**config.mk**
```make
export PLATFORM = asap7
export DESIGN_NAME = clint_arm_ctrl
export DESIGN_NICKNAME = d
export VERILOG_FILES = /design/src/rtl/clint_pkg.sv /design/src/rtl/clint_bus_xfer.sv /design/src/rtl/clint_arm_ctrl.sv
export SDC_FILE = /design/constraint.sdc
export NUM_CORES = 1
export LEC_CHECK = 0
export BUFFER_PORTS_ARGS = -buffer_cell BUFx2_ASAP7_75t_R
export CAP_MARGIN = 5
export CORE_ASPECT_RATIO = 0.7
export CORE_MARGIN = 2
export CORE_UTILIZATION = 55
export CORNER = TC
export DETAILED_ROUTE_END_ITERATION = 10
export PLACE_DENSITY = 0.76
export SYNTH_ARGS = -nofsm -noshare
export SYNTH_HDL_FRONTEND = slang
export SYNTH_SLANG_ARGS = --single-unit
```
**constraint.sdc**
```tcl
# times in ps, capacitances in fF
create_clock -name clk -period 480 [get_ports clk]
set_clock_uncertainty 20 [all_clocks]
set_input_delay 24 -clock clk [delete_from_list [all_inputs] [get_ports clk]]
set_output_delay 24 -clock clk [all_outputs]
set_load 10 [all_outputs]
```
**src/rtl/clint_pkg.sv**
```systemverilog
// Shared definitions for the CLINT timer-arming block.
//   - CLINT register offsets relative to the CLINT base address
//   - sequencer state encoding
//   - bus command bundle handed from the sequencer to the transfer engine
//   - default per-transfer timeout
package clint_pkg;

  localparam logic [31:0] MTIMECMP_LO_OFF = 32'h0000_4000;
  localparam logic [31:0] MTIMECMP_HI_OFF = 32'h0000_4004;
  localparam logic [31:0] MTIME_LO_OFF    = 32'h0000_BFF8;
  localparam logic [31:0] MTIME_HI_OFF    = 32'h0000_BFFC;

  localparam int unsigned DEFAULT_TIMEOUT_CYC = 64;

  typedef enum logic [3:0] {
    IDLE,
    RD_HI0,
    RD_LO,
    RD_HI1,
    CALC,
    WR_HI_MAX,
    WR_LO,
    WR_HI,
    DONE,
    ERR
  } state_t;

  typedef struct packed {
    logic        we;
    logic [31:0] addr;
    logic [31:0] wdata;
  } xfer_cmd_t;

endpackage

```
**src/rtl/clint_bus_xfer.sv**
```systemverilog
// Single bus transfer engine with per-transfer timeout.
//   start      in   one-cycle pulse; launches cmd when no transfer is active
//   cmd        in   we/addr/wdata of the transfer to launch
//   bus_*      out  request held stable until bus_ready is sampled high
//   bus_ready  in   responder completion
//   bus_rdata  in   read data, valid with bus_ready
//   ack        out  combinational: the current edge completes the transfer
//   timeout    out  combinational: the current edge expires the transfer
//   rdata      out  read data to capture on the ack edge
module clint_bus_xfer
  import clint_pkg::*;
#(
  parameter int unsigned TIMEOUT_CYC = DEFAULT_TIMEOUT_CYC
) (
  input  logic        clk,
  input  logic        rst_n,
  input  logic        start,
  input  xfer_cmd_t   cmd,
  output logic        bus_en,
  output logic        bus_we,
  output logic [31:0] bus_addr,
  output logic [31:0] bus_wdata,
  input  logic [31:0] bus_rdata,
  input  logic        bus_ready,
  output logic        ack,
  output logic        timeout,
  output logic [31:0] rdata
);

  localparam int unsigned CW = $clog2(TIMEOUT_CYC) + 1;
  localparam logic [CW-1:0] LAST = CW'(TIMEOUT_CYC - 1);

  // Counts completed bus_en cycles without bus_ready; cleared at launch.
  logic [CW-1:0] cnt;

  assign ack     = bus_en & bus_ready;
  assign timeout = bus_en & ~bus_ready & (cnt == LAST);
  assign rdata   = bus_rdata;

  // NOTE: state is updated with non-blocking assignments only, and the
  // async reset branch clears bus_en immediately, independent of the clock.
  always_ff @(posedge clk or negedge rst_n) begin
    if (!rst_n) begin
      bus_en    <= 1'b0;
      bus_we    <= 1'b0;
      bus_addr  <= '0;
      bus_wdata <= '0;
      cnt       <= '0;
    end else if (start && !bus_en) begin
      bus_en    <= 1'b1;
      bus_we    <= cmd.we;
      bus_addr  <= cmd.addr;
      bus_wdata <= cmd.wdata;
      cnt       <= '0;
    end else if (bus_en) begin
      if (bus_ready || cnt == LAST) begin
        bus_en <= 1'b0;
      end else begin
        cnt <= cnt + 1'b1;
      end
    end
  end

endmodule

```
**src/rtl/clint_arm_ctrl.sv**
```systemverilog
// Arms the CLINT timer: reads MTIME (hi/lo/hi with rollover retry), adds a
// delta, and writes MTIMECMP as hi=max, lo, hi so no spurious interrupt can
// fire while the 64-bit compare value is half written.
//   arm_req/arm_delta  in   start a sequence with a new delta
//   periodic_en        in   re-arm on each timer_irq rising edge
//   timer_irq          in   CLINT timer interrupt level
//   bus_*              out/in  simple request/ready bus
//   busy/done/err      out  sequence status; done/err are one-cycle pulses
//   cmp_value          out  last computed MTIMECMP value
module clint_arm_ctrl
  import clint_pkg::*;
#(
  parameter logic [31:0] CLINT_BASE  = 32'h0200_0000,
  parameter int unsigned TIMEOUT_CYC = DEFAULT_TIMEOUT_CYC
) (
  input  logic        clk,
  input  logic        rst_n,
  input  logic        arm_req,
  input  logic [31:0] arm_delta,
  input  logic        periodic_en,
  input  logic        timer_irq,
  output logic        bus_en,
  output logic        bus_we,
  output logic [31:0] bus_addr,
  output logic [31:0] bus_wdata,
  input  logic [31:0] bus_rdata,
  input  logic        bus_ready,
  output logic        busy,
  output logic        done,
  output logic        err,
  output logic [63:0] cmp_value
);

  localparam logic [31:0] A_MTIME_LO = CLINT_BASE + MTIME_LO_OFF;
  localparam logic [31:0] A_MTIME_HI = CLINT_BASE + MTIME_HI_OFF;
  localparam logic [31:0] A_CMP_LO   = CLINT_BASE + MTIMECMP_LO_OFF;
  localparam logic [31:0] A_CMP_HI   = CLINT_BASE + MTIMECMP_HI_OFF;

  state_t      state;
  logic [31:0] delta_q;
  logic [31:0] hi_q;
  logic [31:0] lo_q;
  logic        irq_q;
  logic        xfer_start;
  xfer_cmd_t   xfer_cmd;
  logic        xfer_ack;
  logic        xfer_to;
  logic [31:0] xfer_rdata;
  logic        per_trig;

  assign per_trig = periodic_en & timer_irq & ~irq_q;

  clint_bus_xfer #(
    .TIMEOUT_CYC(TIMEOUT_CYC)
  ) u_xfer (
    .clk      (clk),
    .rst_n    (rst_n),
    .start    (xfer_start),
    .cmd      (xfer_cmd),
    .bus_en   (bus_en),
    .bus_we   (bus_we),
    .bus_addr (bus_addr),
    .bus_wdata(bus_wdata),
    .bus_rdata(bus_rdata),
    .bus_ready(bus_ready),
    .ack      (xfer_ack),
    .timeout  (xfer_to),
    .rdata    (xfer_rdata)
  );

  // A launch is a registered one-cycle start pulse, so the engine raises
  // bus_en one cycle after the previous ack: that cycle is the idle gap.
  always_ff @(posedge clk or negedge rst_n) begin
    if (!rst_n) begin
      state      <= IDLE;
      delta_q    <= '0;
      hi_q       <= '0;
      lo_q       <= '0;
      irq_q      <= 1'b0;
      xfer_start <= 1'b0;
      xfer_cmd   <= '0;
      busy       <= 1'b0;
      done       <= 1'b0;
      err        <= 1'b0;
      cmp_value  <= '0;
    end else begin
      xfer_start <= 1'b0;
      irq_q      <= timer_irq;
      if (xfer_to) begin
        state <= ERR;
        err   <= 1'b1;
      end else begin
        case (state)
          IDLE: begin
            if (arm_req || per_trig) begin
              if (arm_req) delta_q <= arm_delta;
              busy       <= 1'b1;
              xfer_start <= 1'b1;
              xfer_cmd   <= '{we: 1'b0, addr: A_MTIME_HI, wdata: 32'h0};
              state      <= RD_HI0;
            end
          end
          RD_HI0: if (xfer_ack) begin
            hi_q       <= xfer_rdata;
            xfer_start <= 1'b1;
            xfer_cmd   <= '{we: 1'b0, addr: A_MTIME_LO, wdata: 32'h0};
            state      <= RD_LO;
          end
          RD_LO: if (xfer_ack) begin
            lo_q       <= xfer_rdata;
            xfer_start <= 1'b1;
            xfer_cmd   <= '{we: 1'b0, addr: A_MTIME_HI, wdata: 32'h0};
            state      <= RD_HI1;
          end
          RD_HI1: if (xfer_ack) begin
            if (xfer_rdata != hi_q) begin
              // lo rolled over between the hi reads; re-read lo under new hi
              hi_q       <= xfer_rdata;
              xfer_start <= 1'b1;
              xfer_cmd   <= '{we: 1'b0, addr: A_MTIME_LO, wdata: 32'h0};
              state      <= RD_LO;
            end else begin
              state <= CALC;
            end
          end
          CALC: begin
            cmp_value  <= {hi_q, lo_q} + {32'h0, delta_q};
            xfer_start <= 1'b1;
            xfer_cmd   <= '{we: 1'b1, addr: A_CMP_HI, wdata: 32'hFFFF_FFFF};
            state      <= WR_HI_MAX;
          end
          WR_HI_MAX: if (xfer_ack) begin
            xfer_start <= 1'b1;
            xfer_cmd   <= '{we: 1'b1, addr: A_CMP_LO, wdata: cmp_value[31:0]};
            state      <= WR_LO;
          end
          WR_LO: if (xfer_ack) begin
            xfer_start <= 1'b1;
            xfer_cmd   <= '{we: 1'b1, addr: A_CMP_HI, wdata: cmp_value[63:32]};
            state      <= WR_HI;
          end
          WR_HI: if (xfer_ack) begin
            done  <= 1'b1;
            state <= DONE;
          end
          DONE: begin
            done  <= 1'b0;
            busy  <= 1'b0;
            state <= IDLE;
          end
          ERR: begin
            err   <= 1'b0;
            busy  <= 1'b0;
            state <= IDLE;
          end
          default: state <= IDLE;
        endcase
      end
    end
  end

endmodule

```
==> flow_metrics.env, run 1 <==
export IMPL_place_inst=2085
export IMPL_diodes=0
export IMPL_cp_end_kind="flop"
export IMPL_status="finished, final reports clean"
export IMPL_hp_class="primary input to flop"
export IMPL_max_stage_delay_ps=67
export IMPL_root_buffer="BUFx8"
export IMPL_grt_remaining_overflow=0
export IMPL_r2r_start="delta_q[1]"
export IMPL_required_ps=537
export IMPL_slew_headroom_pct=16.82
export IMPL_vias=18418
export IMPL_ys_warn_count=1
export IMPL_io_buffer_count=185
export IMPL_tightest_slew_ps=266.2
export IMPL_leakagePower_nw=188.2
export IMPL_wl_per_cell_um=2.604
export IMPL_cp_depth=11
export IMPL_p_per_area_nw_per_um2=19520
export IMPL_switching_share_pct=46.75
export IMPL_hold_buffers=282
export IMPL_power_total_mw=5.375
export IMPL_worstSetupPathType="flop to flop"
export IMPL_cp_start_kind="flop"
export IMPL_peakVddDrop_uv=6423
export IMPL_layout_min_cycle_time_ps=467.6
export IMPL_clock_latency_ps=85
export IMPL_grt_pass1_wl_mm=9.269
export IMPL_crit_arrival_ps=525
export IMPL_p_switching_mw=2.513
export IMPL_r2r_end="cmp_value[60]"
export IMPL_postSynthAreaPerCell_um2=0.1426
export IMPL_grt_pass1_vias=16164
export IMPL_cts_tree="built"
export IMPL_crit_chain="INVx1, FAx1, MAJx2, MAJx2, OR3x1, AOI211x1, OR5x1, NAND2x1, OR3x1, OR4x1, OA211x2"
export IMPL_path_clk_slew_ps=24
export IMPL_crit_family="simple AND/OR/NAND/NOR gates"
export IMPL_p_int_mw=2.862
export IMPL_pre_cts_slack_ps=28.71
export IMPL_setup_tns_ps=0
export IMPL_synth_main_ff_cell="DFFASRHQNx1"
export IMPL_core_um2=395.8
export IMPL_place_congestion=0.6267
export IMPL_hold_viol_final=0
export IMPL_cts_buffers=15
export IMPL_crit_slowest_cell="DFFASRHQNx1"
export IMPL_wirelength_mm=6.225
export IMPL_drtPass1Iterations=4
export IMPL_drive_above_1_share_pct=42.31
export IMPL_rows=61
export IMPL_cts_setup_buffers=0
export IMPL_antenna_left=0
export IMPL_yosysTopAreaCell="DFFASRHQNx1"
export IMPL_yosysUniqueCellTypes=43
export IMPL_gr_usage_all_layers_pct=12.29
export IMPL_multi_input_area_um2=112.2
export IMPL_sequentialPowerShare_pct=24.1
export IMPL_synth_area_top_cells="DFFASRHQNx1 (42%), AO21x1 (8.1%), NOR2x1 (4.5%)"
export IMPL_crit_start="delta_q[1]"
export IMPL_worstPathBufferInverterCount=1
export IMPL_seq_area_frac_synth_pct=42.17
export IMPL_die_area_um2=586.9
export IMPL_yosys_register_bits=249
export IMPL_r2r_slack_ps=12
export IMPL_finalNonFillerCells=2391
export IMPL_syn_to_final_growth_pct=23.02
export IMPL_max_freq_mhz=2138
export IMPL_cts_sinks=249
export IMPL_grt_setup_unrepaired="false"
export IMPL_crit_end="cmp_value[60]"
export IMPL_fin_crit_sh_pct=97.42
export IMPL_drc=0
export IMPL_synth_top_cell_area_share_pct=42.17
export IMPL_viasPerCell=7.703
export IMPL_die_x_um=28.11
export IMPL_slew_viol_final=0
export IMPL_cp_max_fo=8
export IMPL_reg2reg_depth=11
export IMPL_synthCells=1570
export IMPL_io_pins=203
export IMPL_htreeDepth=1
export IMPL_syn_area_um2=223.8
export IMPL_dp_hpwl_mm=4.498
export IMPL_clockBufferDepth=3
export IMPL_nNetsFinal=2333
export IMPL_p_clk_share_pct=8.4
export IMPL_start_util_pct=56.55
export IMPL_die_y_um=20.88
export IMPL_setup_violations=0
export IMPL_drv_cap=0
export IMPL_grt_max_degree=86
export IMPL_drtIter0Drc=607
export IMPL_combPwrFrac_pct=67.5
export IMPL_ff_latch_area_um2=94.39
export IMPL_fillers=2089
export IMPL_ys_async_sr_fraction_pct=100.0
export IMPL_setup_ws_ps=12.37
-- cells in the mapped netlist (all sizes together) (17+ instances only) --
cell / instances
OAI21: 54
OA21: 95
XOR2: 55
NAND2: 91
OR4: 32
AND2: 53
OA211: 23
OR3: 40
NOR2: 114
OR5: 17
MAJ: 26
AO21: 207
XNOR2: 62
INV: 148
BUF: 133
OR2: 36
AND3: 24
DFFASRHQN: 249
AND4: 21
OA222: 34
-- worst min path at each step --
stage | end | from | cells past startpoint
floorplan | busy | rst_n | 0
global placement | irq_q | timer_irq | 1
detailed placement | irq_q | timer_irq | 1
CTS | hi_q[19] | bus_rdata[19] | 5
global route | hi_q[13] | bus_rdata[13] | 5
finish | hi_q[13] | bus_rdata[13] | 5
-- layout by cell type, fill, tap and decap left out, types with 23 or more instances in the layout --
master and instances:
NAND2x1 88, OA21x2 95, DFFASRHQNx1 249, OA222x2 34
AO21x1 207, AND3x1 24, TIEHIx1 249, NOR2x1 114
XOR2x2 55, AND2x2 53, MAJx2 26, XNOR2x2 52
BUFx2 466, INVx1 147, OAI21x1 54, OR2x2 36
BUFx3 68, OA211x2 23, OR3x1 40, OR4x1 32
-- routing by layer --
metal | GRT usage [%] | vias to the layer above | wire length (µm)
M7 | 0 | - | 0
M2 | 28.76 | 10111 | 2002
M1 | - | 6424 | -
M3 | 24.54 | 1670 | 2954
M4 | 4.540 | 209 | 1050
M6 | 0 | 0 | 4
M5 | 2.330 | 4 | 213
-- worst register-to-register path, stage delays in order (launching register included) --
cell and delay [ps]:
DFFASRHQNx1 67, INVx1 24, FAx1 30, MAJx2 36, MAJx2 32, OR3x1 35, AOI211x1 24, OR5x1 36
NAND2x1 32, OR3x1 47, OR4x1 40, OA211x2 38
-- cells by family (layout without fill, tap and decap cells) --
kind of cell,count (synthesis),in the layout,share of synthesized area [%]
xor gates and xnor gates,117,117,8.449
other,2,266,0.03909
DFF,249,249,42.17
buffers and inverters,281,716,7.654
adders and majority gates,27,27,1.616
AOI/OAI and AO/OA,459,459,22.25
and+or+nand+nor,435,435,17.82
-- power groups by stage --
stage / sequential, mW / combinational (mW) / clock, mW
6_report: 1.29 / 3.63 / 0.452
5_1_grt: 1.31 / 3.73 / 0.468
4_1_cts: 1.29 / 3.60 / 0.452
3_5_place_dp: 1.30 / 3.46 / 0
3_3_place_gp: 1.30 / 3.44 / 0
2_1_floorplan: 1.27 / 2.94 / 0
-- registers in the layout, indices dropped and copies added (netlist names) --
signal / count
busy: 1
cmp_value: 64
delta_q: 32
done: 1
err: 1
hi_q: 32
irq_q: 1
lo_q: 32
state: 4
u_xfer.bus_addr: 4
u_xfer.bus_en: 1
u_xfer.bus_wdata: 32
u_xfer.cnt: 7
xfer_cmd: 36
xfer_start: 1
-- stage by stage --
stage               hold slack, ps  util [%]  area, µm²
finish                      0.3865     69.57      275.3
global placement             10.76     62.94      249.1
CTS                         0.9418     69.57      275.3
floorplan                   -17.16         -      235.4
global route                0.1465     69.57      275.3
detailed placement           11.35     62.94      249.1
-- final cells by class --
cell class              count  share of cell area, %
clock buffers              20                  1.890
flip-flops and latches    249                  34.28
tie cells                 266                  4.226
inverters                 148                  2.356
repair buffers            544                  15.06
clock inverters             4                 0.1377
multi-input cells        1038                  40.75
well taps                 122                  1.292
Note: power is estimated with default switching activity, not from simulation.
==> inputs of run 2 (changes only) <==
CELL_PAD_IN_SITES_DETAIL_PLACEMENT = 0   (was unset)
CELL_PAD_IN_SITES_GLOBAL_PLACEMENT = 1   (was unset)
CORE_ASPECT_RATIO = unset   (was 0.7)
CORE_UTILIZATION = 48   (was 55)
PLACE_DENSITY = 0.81   (was 0.76)
==> run 2 against run 1 <==
- the flow now finishes with violations (negative hold slack)
- via count fell by 4.6%
- sequential power barely moved
- count of clock-buffer cells in the layout rose by 3
- critical path type unchanged
- die area rose by 12%
- hold slack got worse by 0.63 ps
- cell area rose by 1.2%
- setup slack got worse by 7.5 ps
- cell count rose by 2.2%
- highest routed layer is now M5
- core utilization fell by 8.8 points
==> flow_metrics.env, run 2 (synthesized netlist as in run 1, its figures left out) <==
export IMPL_crit_arrival_ps=520
export IMPL_power_total_mw=5.408
export IMPL_status="finished with violations"
export IMPL_wirelength_mm=5.931
export IMPL_rows=79
export IMPL_die_area_um2=655.0
export IMPL_vias=17563
export IMPL_cts_tree="built"
export IMPL_die_x_um=25.59
export IMPL_largest_reg_flops=64
export IMPL_cp_end_kind="flop"
export IMPL_root_buffer="BUFx8"
export IMPL_cp_max_fo=36
export IMPL_leakagePower_nw=191.0
export IMPL_largest_register="cmp_value"
export IMPL_drive_above_1_share_pct=42.74
export IMPL_nNetsFinal=2348
export IMPL_io_pins=203
export IMPL_top_regs="cmp_value (64), xfer_cmd (36)"
export IMPL_setup_violations=0
export IMPL_fin_crit_sh_pct=98.98
export IMPL_grt_pass1_vias=15566
export IMPL_syn_to_final_growth_pct=24.47
export IMPL_start_util_pct=48.82
export IMPL_slew_headroom_pct=9.610
export IMPL_place_congestion=0.6001
export IMPL_setup_tns_ps=0
export IMPL_grt_pass1_wl_mm=8.868
export IMPL_cts_sinks=249
export IMPL_final_cell_mix="BUFx2 (478), DFFASRHQNx1 (249), TIEHIx1 (249)"
export IMPL_final_common_cell="BUFx2"
export IMPL_drtIter0Drc=407
export IMPL_tightest_slew_ps=289.2
export IMPL_drtPass1Iterations=4
export IMPL_place_area_um2=250.4
export IMPL_grt_remaining_overflow=0
export IMPL_final_area_um2=278.6
export IMPL_diodes=0
export IMPL_post_route_util_pct=60.77
export IMPL_grt_setup_unrepaired="false"
export IMPL_drv_cap=0
export IMPL_hold_slack_ps=-0.2397
export IMPL_io_buffer_count=185
export IMPL_drc=0
export IMPL_slew_viol_final=0
export IMPL_grt_max_degree=131
export IMPL_p_per_area_nw_per_um2=19410
export IMPL_die_y_um=25.59
export IMPL_hp_class="primary input to flop"
export IMPL_cp_start_kind="flop"
export IMPL_clockBufferDepth=3
export IMPL_clock_latency_ps=88
export IMPL_viasPerCell=7.186
export IMPL_core_um2=458.4
export IMPL_antenna_left=0
export IMPL_required_ps=525
export IMPL_hold_viol_final=1
export IMPL_peakVddDrop_uv=9261
export IMPL_dp_hpwl_mm=4.378
export IMPL_max_freq_mhz=2105
export IMPL_wl_per_cell_um=2.427
export IMPL_violations="negative hold slack"
export IMPL_path_clk_slew_ps=18
export IMPL_htreeDepth=1
export IMPL_worstSetupPathType="flop to flop"
export IMPL_gr_usage_all_layers_pct=10.62
export IMPL_layout_min_cycle_time_ps=475.1
export IMPL_cts_buffers=16
run 2: cell count changes in the layout (fill, tap and decap cells not counted):
cell / change
BUFx16f: +2
INVx5: -1
BUFx3: +3
CKINVDCx10: +1
BUFx6f: -3
BUFx10: +3
BUFx2: +12
INVx4: -1
INVx3: +1
run 2: stage by stage:
stage                     setup WS [ps]  cells
final                             4.881   2444
after global routing              2.215   2444
after CTS                         17.87   2443
after detailed placement          22.36   2123
after global placement            29.89   2123
after floorplan                   46.31   1834
run 2: layout make-up:
type	count	area (µm²)
clock buffer	23	6.153
clock inverter	4	0.6124
fill	2442	179.8
inverter	148	6.488
multi-input combinational	1038	112.2
sequential	249	94.39
tap	158	4.607
tie	266	11.63
timing repair buffer	558	42.49
run 2: metal layers:
metal	vias up	GRT usage [%]	wire length (µm)
M7	-	0	0
M6	0	0	0
M5	0	1.997	190
M4	161	2.207	606
M3	1131	22.54	2966
M2	9813	24.78	2167
M1	6458	-	-
run 2: power breakdown:
group          internal [mW]  leakage (nW)  total (mW)  switching, mW
Clock                  0.274          10.1       0.502          0.228
Sequential              1.04          43.8        1.29          0.245
Combinational           1.59           137        3.62           2.03
run 2: what timing repair did:
| action | CTS | global route |
|---|---|---|
| setup buffers | 0 | 0 |
| hold buffers | 293 | 1 |
| resized for setup | 0 | 0 |
| hold endpoints to repair | 285 | 1 |
run 2: worst max-delay path: stages (launching register included):
cell         delay (ps)
DFFASRHQNx1          62
XNOR2x2              39
OR4x1                42
OR5x1                41
OR4x1                50
OR4x1                48
AND5x1               40
BUFx6f               34
NOR2x1               21
AO21x1               19
BUFx2                18
run 2: final timing paths:
check                              startpoint            to  slack [ps]  cells past startpoint
worst max-delay path                 hi_q[27]      hi_q[23]           5                     10
worst min-delay path            bus_rdata[11]      hi_q[11]        -0.2                      5
worst max register to register       hi_q[27]      hi_q[23]           5                     10
worst min register to register   xfer_cmd[57]  xfer_cmd[57]          41                      1
max in group asynchronous               rst_n      lo_q[29]         329                      6
min in group asynchronous               rst_n  xfer_cmd[12]           1                      6
==> inputs of run 3 (changes only) <==
CORE_UTILIZATION = 43   (was 48)
PLACE_DENSITY = 0.77   (was 0.81)
clock period = 430 ps   (was 480 ps; I/O delays follow)
==> run 3 against run 2 <==
- the run ends with negative setup slack unresolved
- via count is 3.7% higher
- count of clock-buffer cells in the layout stayed put
- clock power is 7.6% higher
- combinational power increased by 22%
- die area grew 9.8%
- first-iteration DRC count is 11% lower
- register-to-register slack worse by 24 ps
- largest power group unchanged
- flip-flop and latch count unchanged
- core utilization shrank 3.3 points
- maximum frequency grew 5.9%
- non-clock buffer count grew 121
==> flow_metrics.env, run 3 (synthesized netlist as in run 1, its figures left out) <==
export IMPL_largest_register="cmp_value"
export IMPL_io_pins=203
export IMPL_top_regs="cmp_value (64), xfer_cmd (36)"
export IMPL_crit_arrival_ps=506
export IMPL_r2r_start="delta_q[0]"
export IMPL_wirelength_mm=6.317
export IMPL_fillers=2758
export IMPL_m3_length_mm=3.098
export IMPL_grt_remaining_overflow=0
export IMPL_crit_slowest_cell="OR5x1"
export IMPL_syn_to_final_growth_pct=30.77
export IMPL_drv_cap=0
export IMPL_status="finished with violations"
export IMPL_io_buffer_count=185
export IMPL_drtPass1Iterations=4
export IMPL_multi_input_area_um2=114.1
export IMPL_slew_headroom_pct=29.14
export IMPL_ff_latch_area_um2=94.39
export IMPL_start_util_pct=43.93
export IMPL_grt_pass1_vias=16042
export IMPL_die_x_um=26.81
export IMPL_viasPerCell=7.076
export IMPL_clock_latency_ps=87
export IMPL_wl_m2_mm=2.354
export IMPL_fin_crit_sh_pct=104.4
export IMPL_final_common_cell="BUFx2"
export IMPL_crit_chain="NOR2x1, FAx1, MAJx2, MAJx2, OR3x1, AOI211x1, OR5x1, AND3x4, NAND2x2, BUFx3, OAI21x1, OA211x2"
export IMPL_path_clk_slew_ps=17
export IMPL_cp_start_kind="flop"
export IMPL_drive_above_1_share_pct=46.82
export IMPL_cts_buffers=16
export IMPL_drc=0
export IMPL_layout_min_cycle_time_ps=448.8
export IMPL_holdPathEnd="hi_q[20]"
export IMPL_gr_usage_all_layers_pct=10.08
export IMPL_wl_per_cell_um=2.453
export IMPL_reg2reg_depth=12
export IMPL_nNetsFinal=2470
export IMPL_crit_family="simple AND/OR/NAND/NOR gates"
export IMPL_slew_viol_final=0
export IMPL_required_ps=487
export IMPL_p_per_area_nw_per_um2=21710
export IMPL_grt_max_degree=83
export IMPL_grt_setup_unrepaired="true"
export IMPL_dp_hpwl_mm=4.656
export IMPL_die_area_um2=719.0
export IMPL_hold_depth=5
export IMPL_peakVddDrop_uv=8872
export IMPL_cts_sinks=249
export IMPL_max_freq_mhz=2228
export IMPL_root_buffer="BUFx8"
export IMPL_finalNonFillerCells=2575
export IMPL_cpMostUsedCell="MAJx2"
export IMPL_antenna_left=0
export IMPL_worstPathBufferInverterCount=1
export IMPL_worstSetupPathType="flop to flop"
export IMPL_setup_violations=87
export IMPL_setup_ws_ps=-18.82
export IMPL_post_route_util_pct=57.45
export IMPL_final_cell_mix="BUFx2 (511), DFFASRHQNx1 (249), TIEHIx1 (249)"
export IMPL_clockBufferDepth=3
export IMPL_rows=83
export IMPL_die_y_um=26.81
export IMPL_hold_viol_final=0
export IMPL_route_m4_wl_um=649
export IMPL_grt_pass1_wl_mm=9.287
export IMPL_largest_reg_flops=64
export IMPL_htreeDepth=1
export IMPL_diodes=0
export IMPL_hp_class="primary input to flop"
export IMPL_r2r_end="cmp_value[42]"
export IMPL_max_stage_delay_ps=64
export IMPL_violations="negative setup slack"
export IMPL_leakagePower_nw=210.6
export IMPL_worstHoldStart="bus_rdata[20]"
export IMPL_cp_end_kind="flop"
export IMPL_power_total_mw=6.353
export IMPL_cp_max_fo=8
export IMPL_place_congestion=0.6242
export IMPL_cts_tree="built"
export IMPL_place_inst=2203
export IMPL_drtIter0Drc=364
export IMPL_r2r_slack_ps=-19
export IMPL_tightest_slew_ps=226.8
export IMPL_hold_slack_ps=1.531
export IMPL_core_um2=509.5
export IMPL_pre_cts_slack_ps=-22.89
export IMPL_vias=18221
[run 3: stage by stage]
step | TNS [ps] | area, µm²
5_1_grt | -1618 | 292.7
3_3_place_gp | -419.0 | 257.3
3_5_place_dp | -596.1 | 257.3
2_1_floorplan | -3.692 | 235.4
6_report | -842.5 | 292.7
4_1_cts | -464.3 | 290.3
[run 3: layout make-up]
class,count,area share [%]
multi-input cells,1039,39.00
clock buffers,23,1.998
flip-flops and latches,249,32.25
inverters,148,2.222
well taps,166,1.654
tie cells,266,3.975
repair buffers,679,18.75
clock inverters,5,0.1494
[run 3: where the power goes]
| group | total, mW | switching [mW] | internal (mW) |
|---|---|---|---|
| Clock | 0.540 | 0.251 | 0.289 |
| Sequential | 1.39 | 0.233 | 1.16 |
| Combinational | 4.42 | 2.40 | 2.02 |
[run 3: routing by layer]
| metal | share of wire, % | track usage (%) |
|---|---|---|
| M3 | 49 | 20.87 |
| M2 | 37 | 23.53 |
| M4 | 10 | 2.352 |
| M7 | 0 | 0 |
| M5 | 3.4 | 2.203 |
| M6 | 0 | 0 |
[run 3: how the worst max path moves through the flow]
stage	startpoint	to	slack, ps	depth (start not counted)
final	delta_q[0]	cmp_value[42]	-19	12
after global routing	lo_q[0]	cmp_value[42]	-26	12
after CTS	lo_q[0]	cmp_value[42]	-15	12
after detailed placement	delta_q[1]	cmp_value[60]	-23	11
after global placement	delta_q[1]	cmp_value[60]	-20	11
after floorplan	delta_q[0]	cmp_value[60]	-4	11
[run 3: repair_timing]
item / 4_1_cts / 5_1_grt
hold buffers: 320 / 3
hold endpoints to repair: 194 / 3
pin swaps: 38 / 16
cloned: 8 / 3
setup endpoints to repair: 85 / 97
setup buffers: 6 / 4
[run 3: worst register-to-register path: cells and delay by family, from the launching register on]
kind                     cells  stage delay (ps)
AND/OR/NAND/NOR              5              165
AO/OA/AOI/OAI                3               68
flip-flops                   1               63
adder cells (fa/ha/maj)      3               99
buffers and inverters        1               27
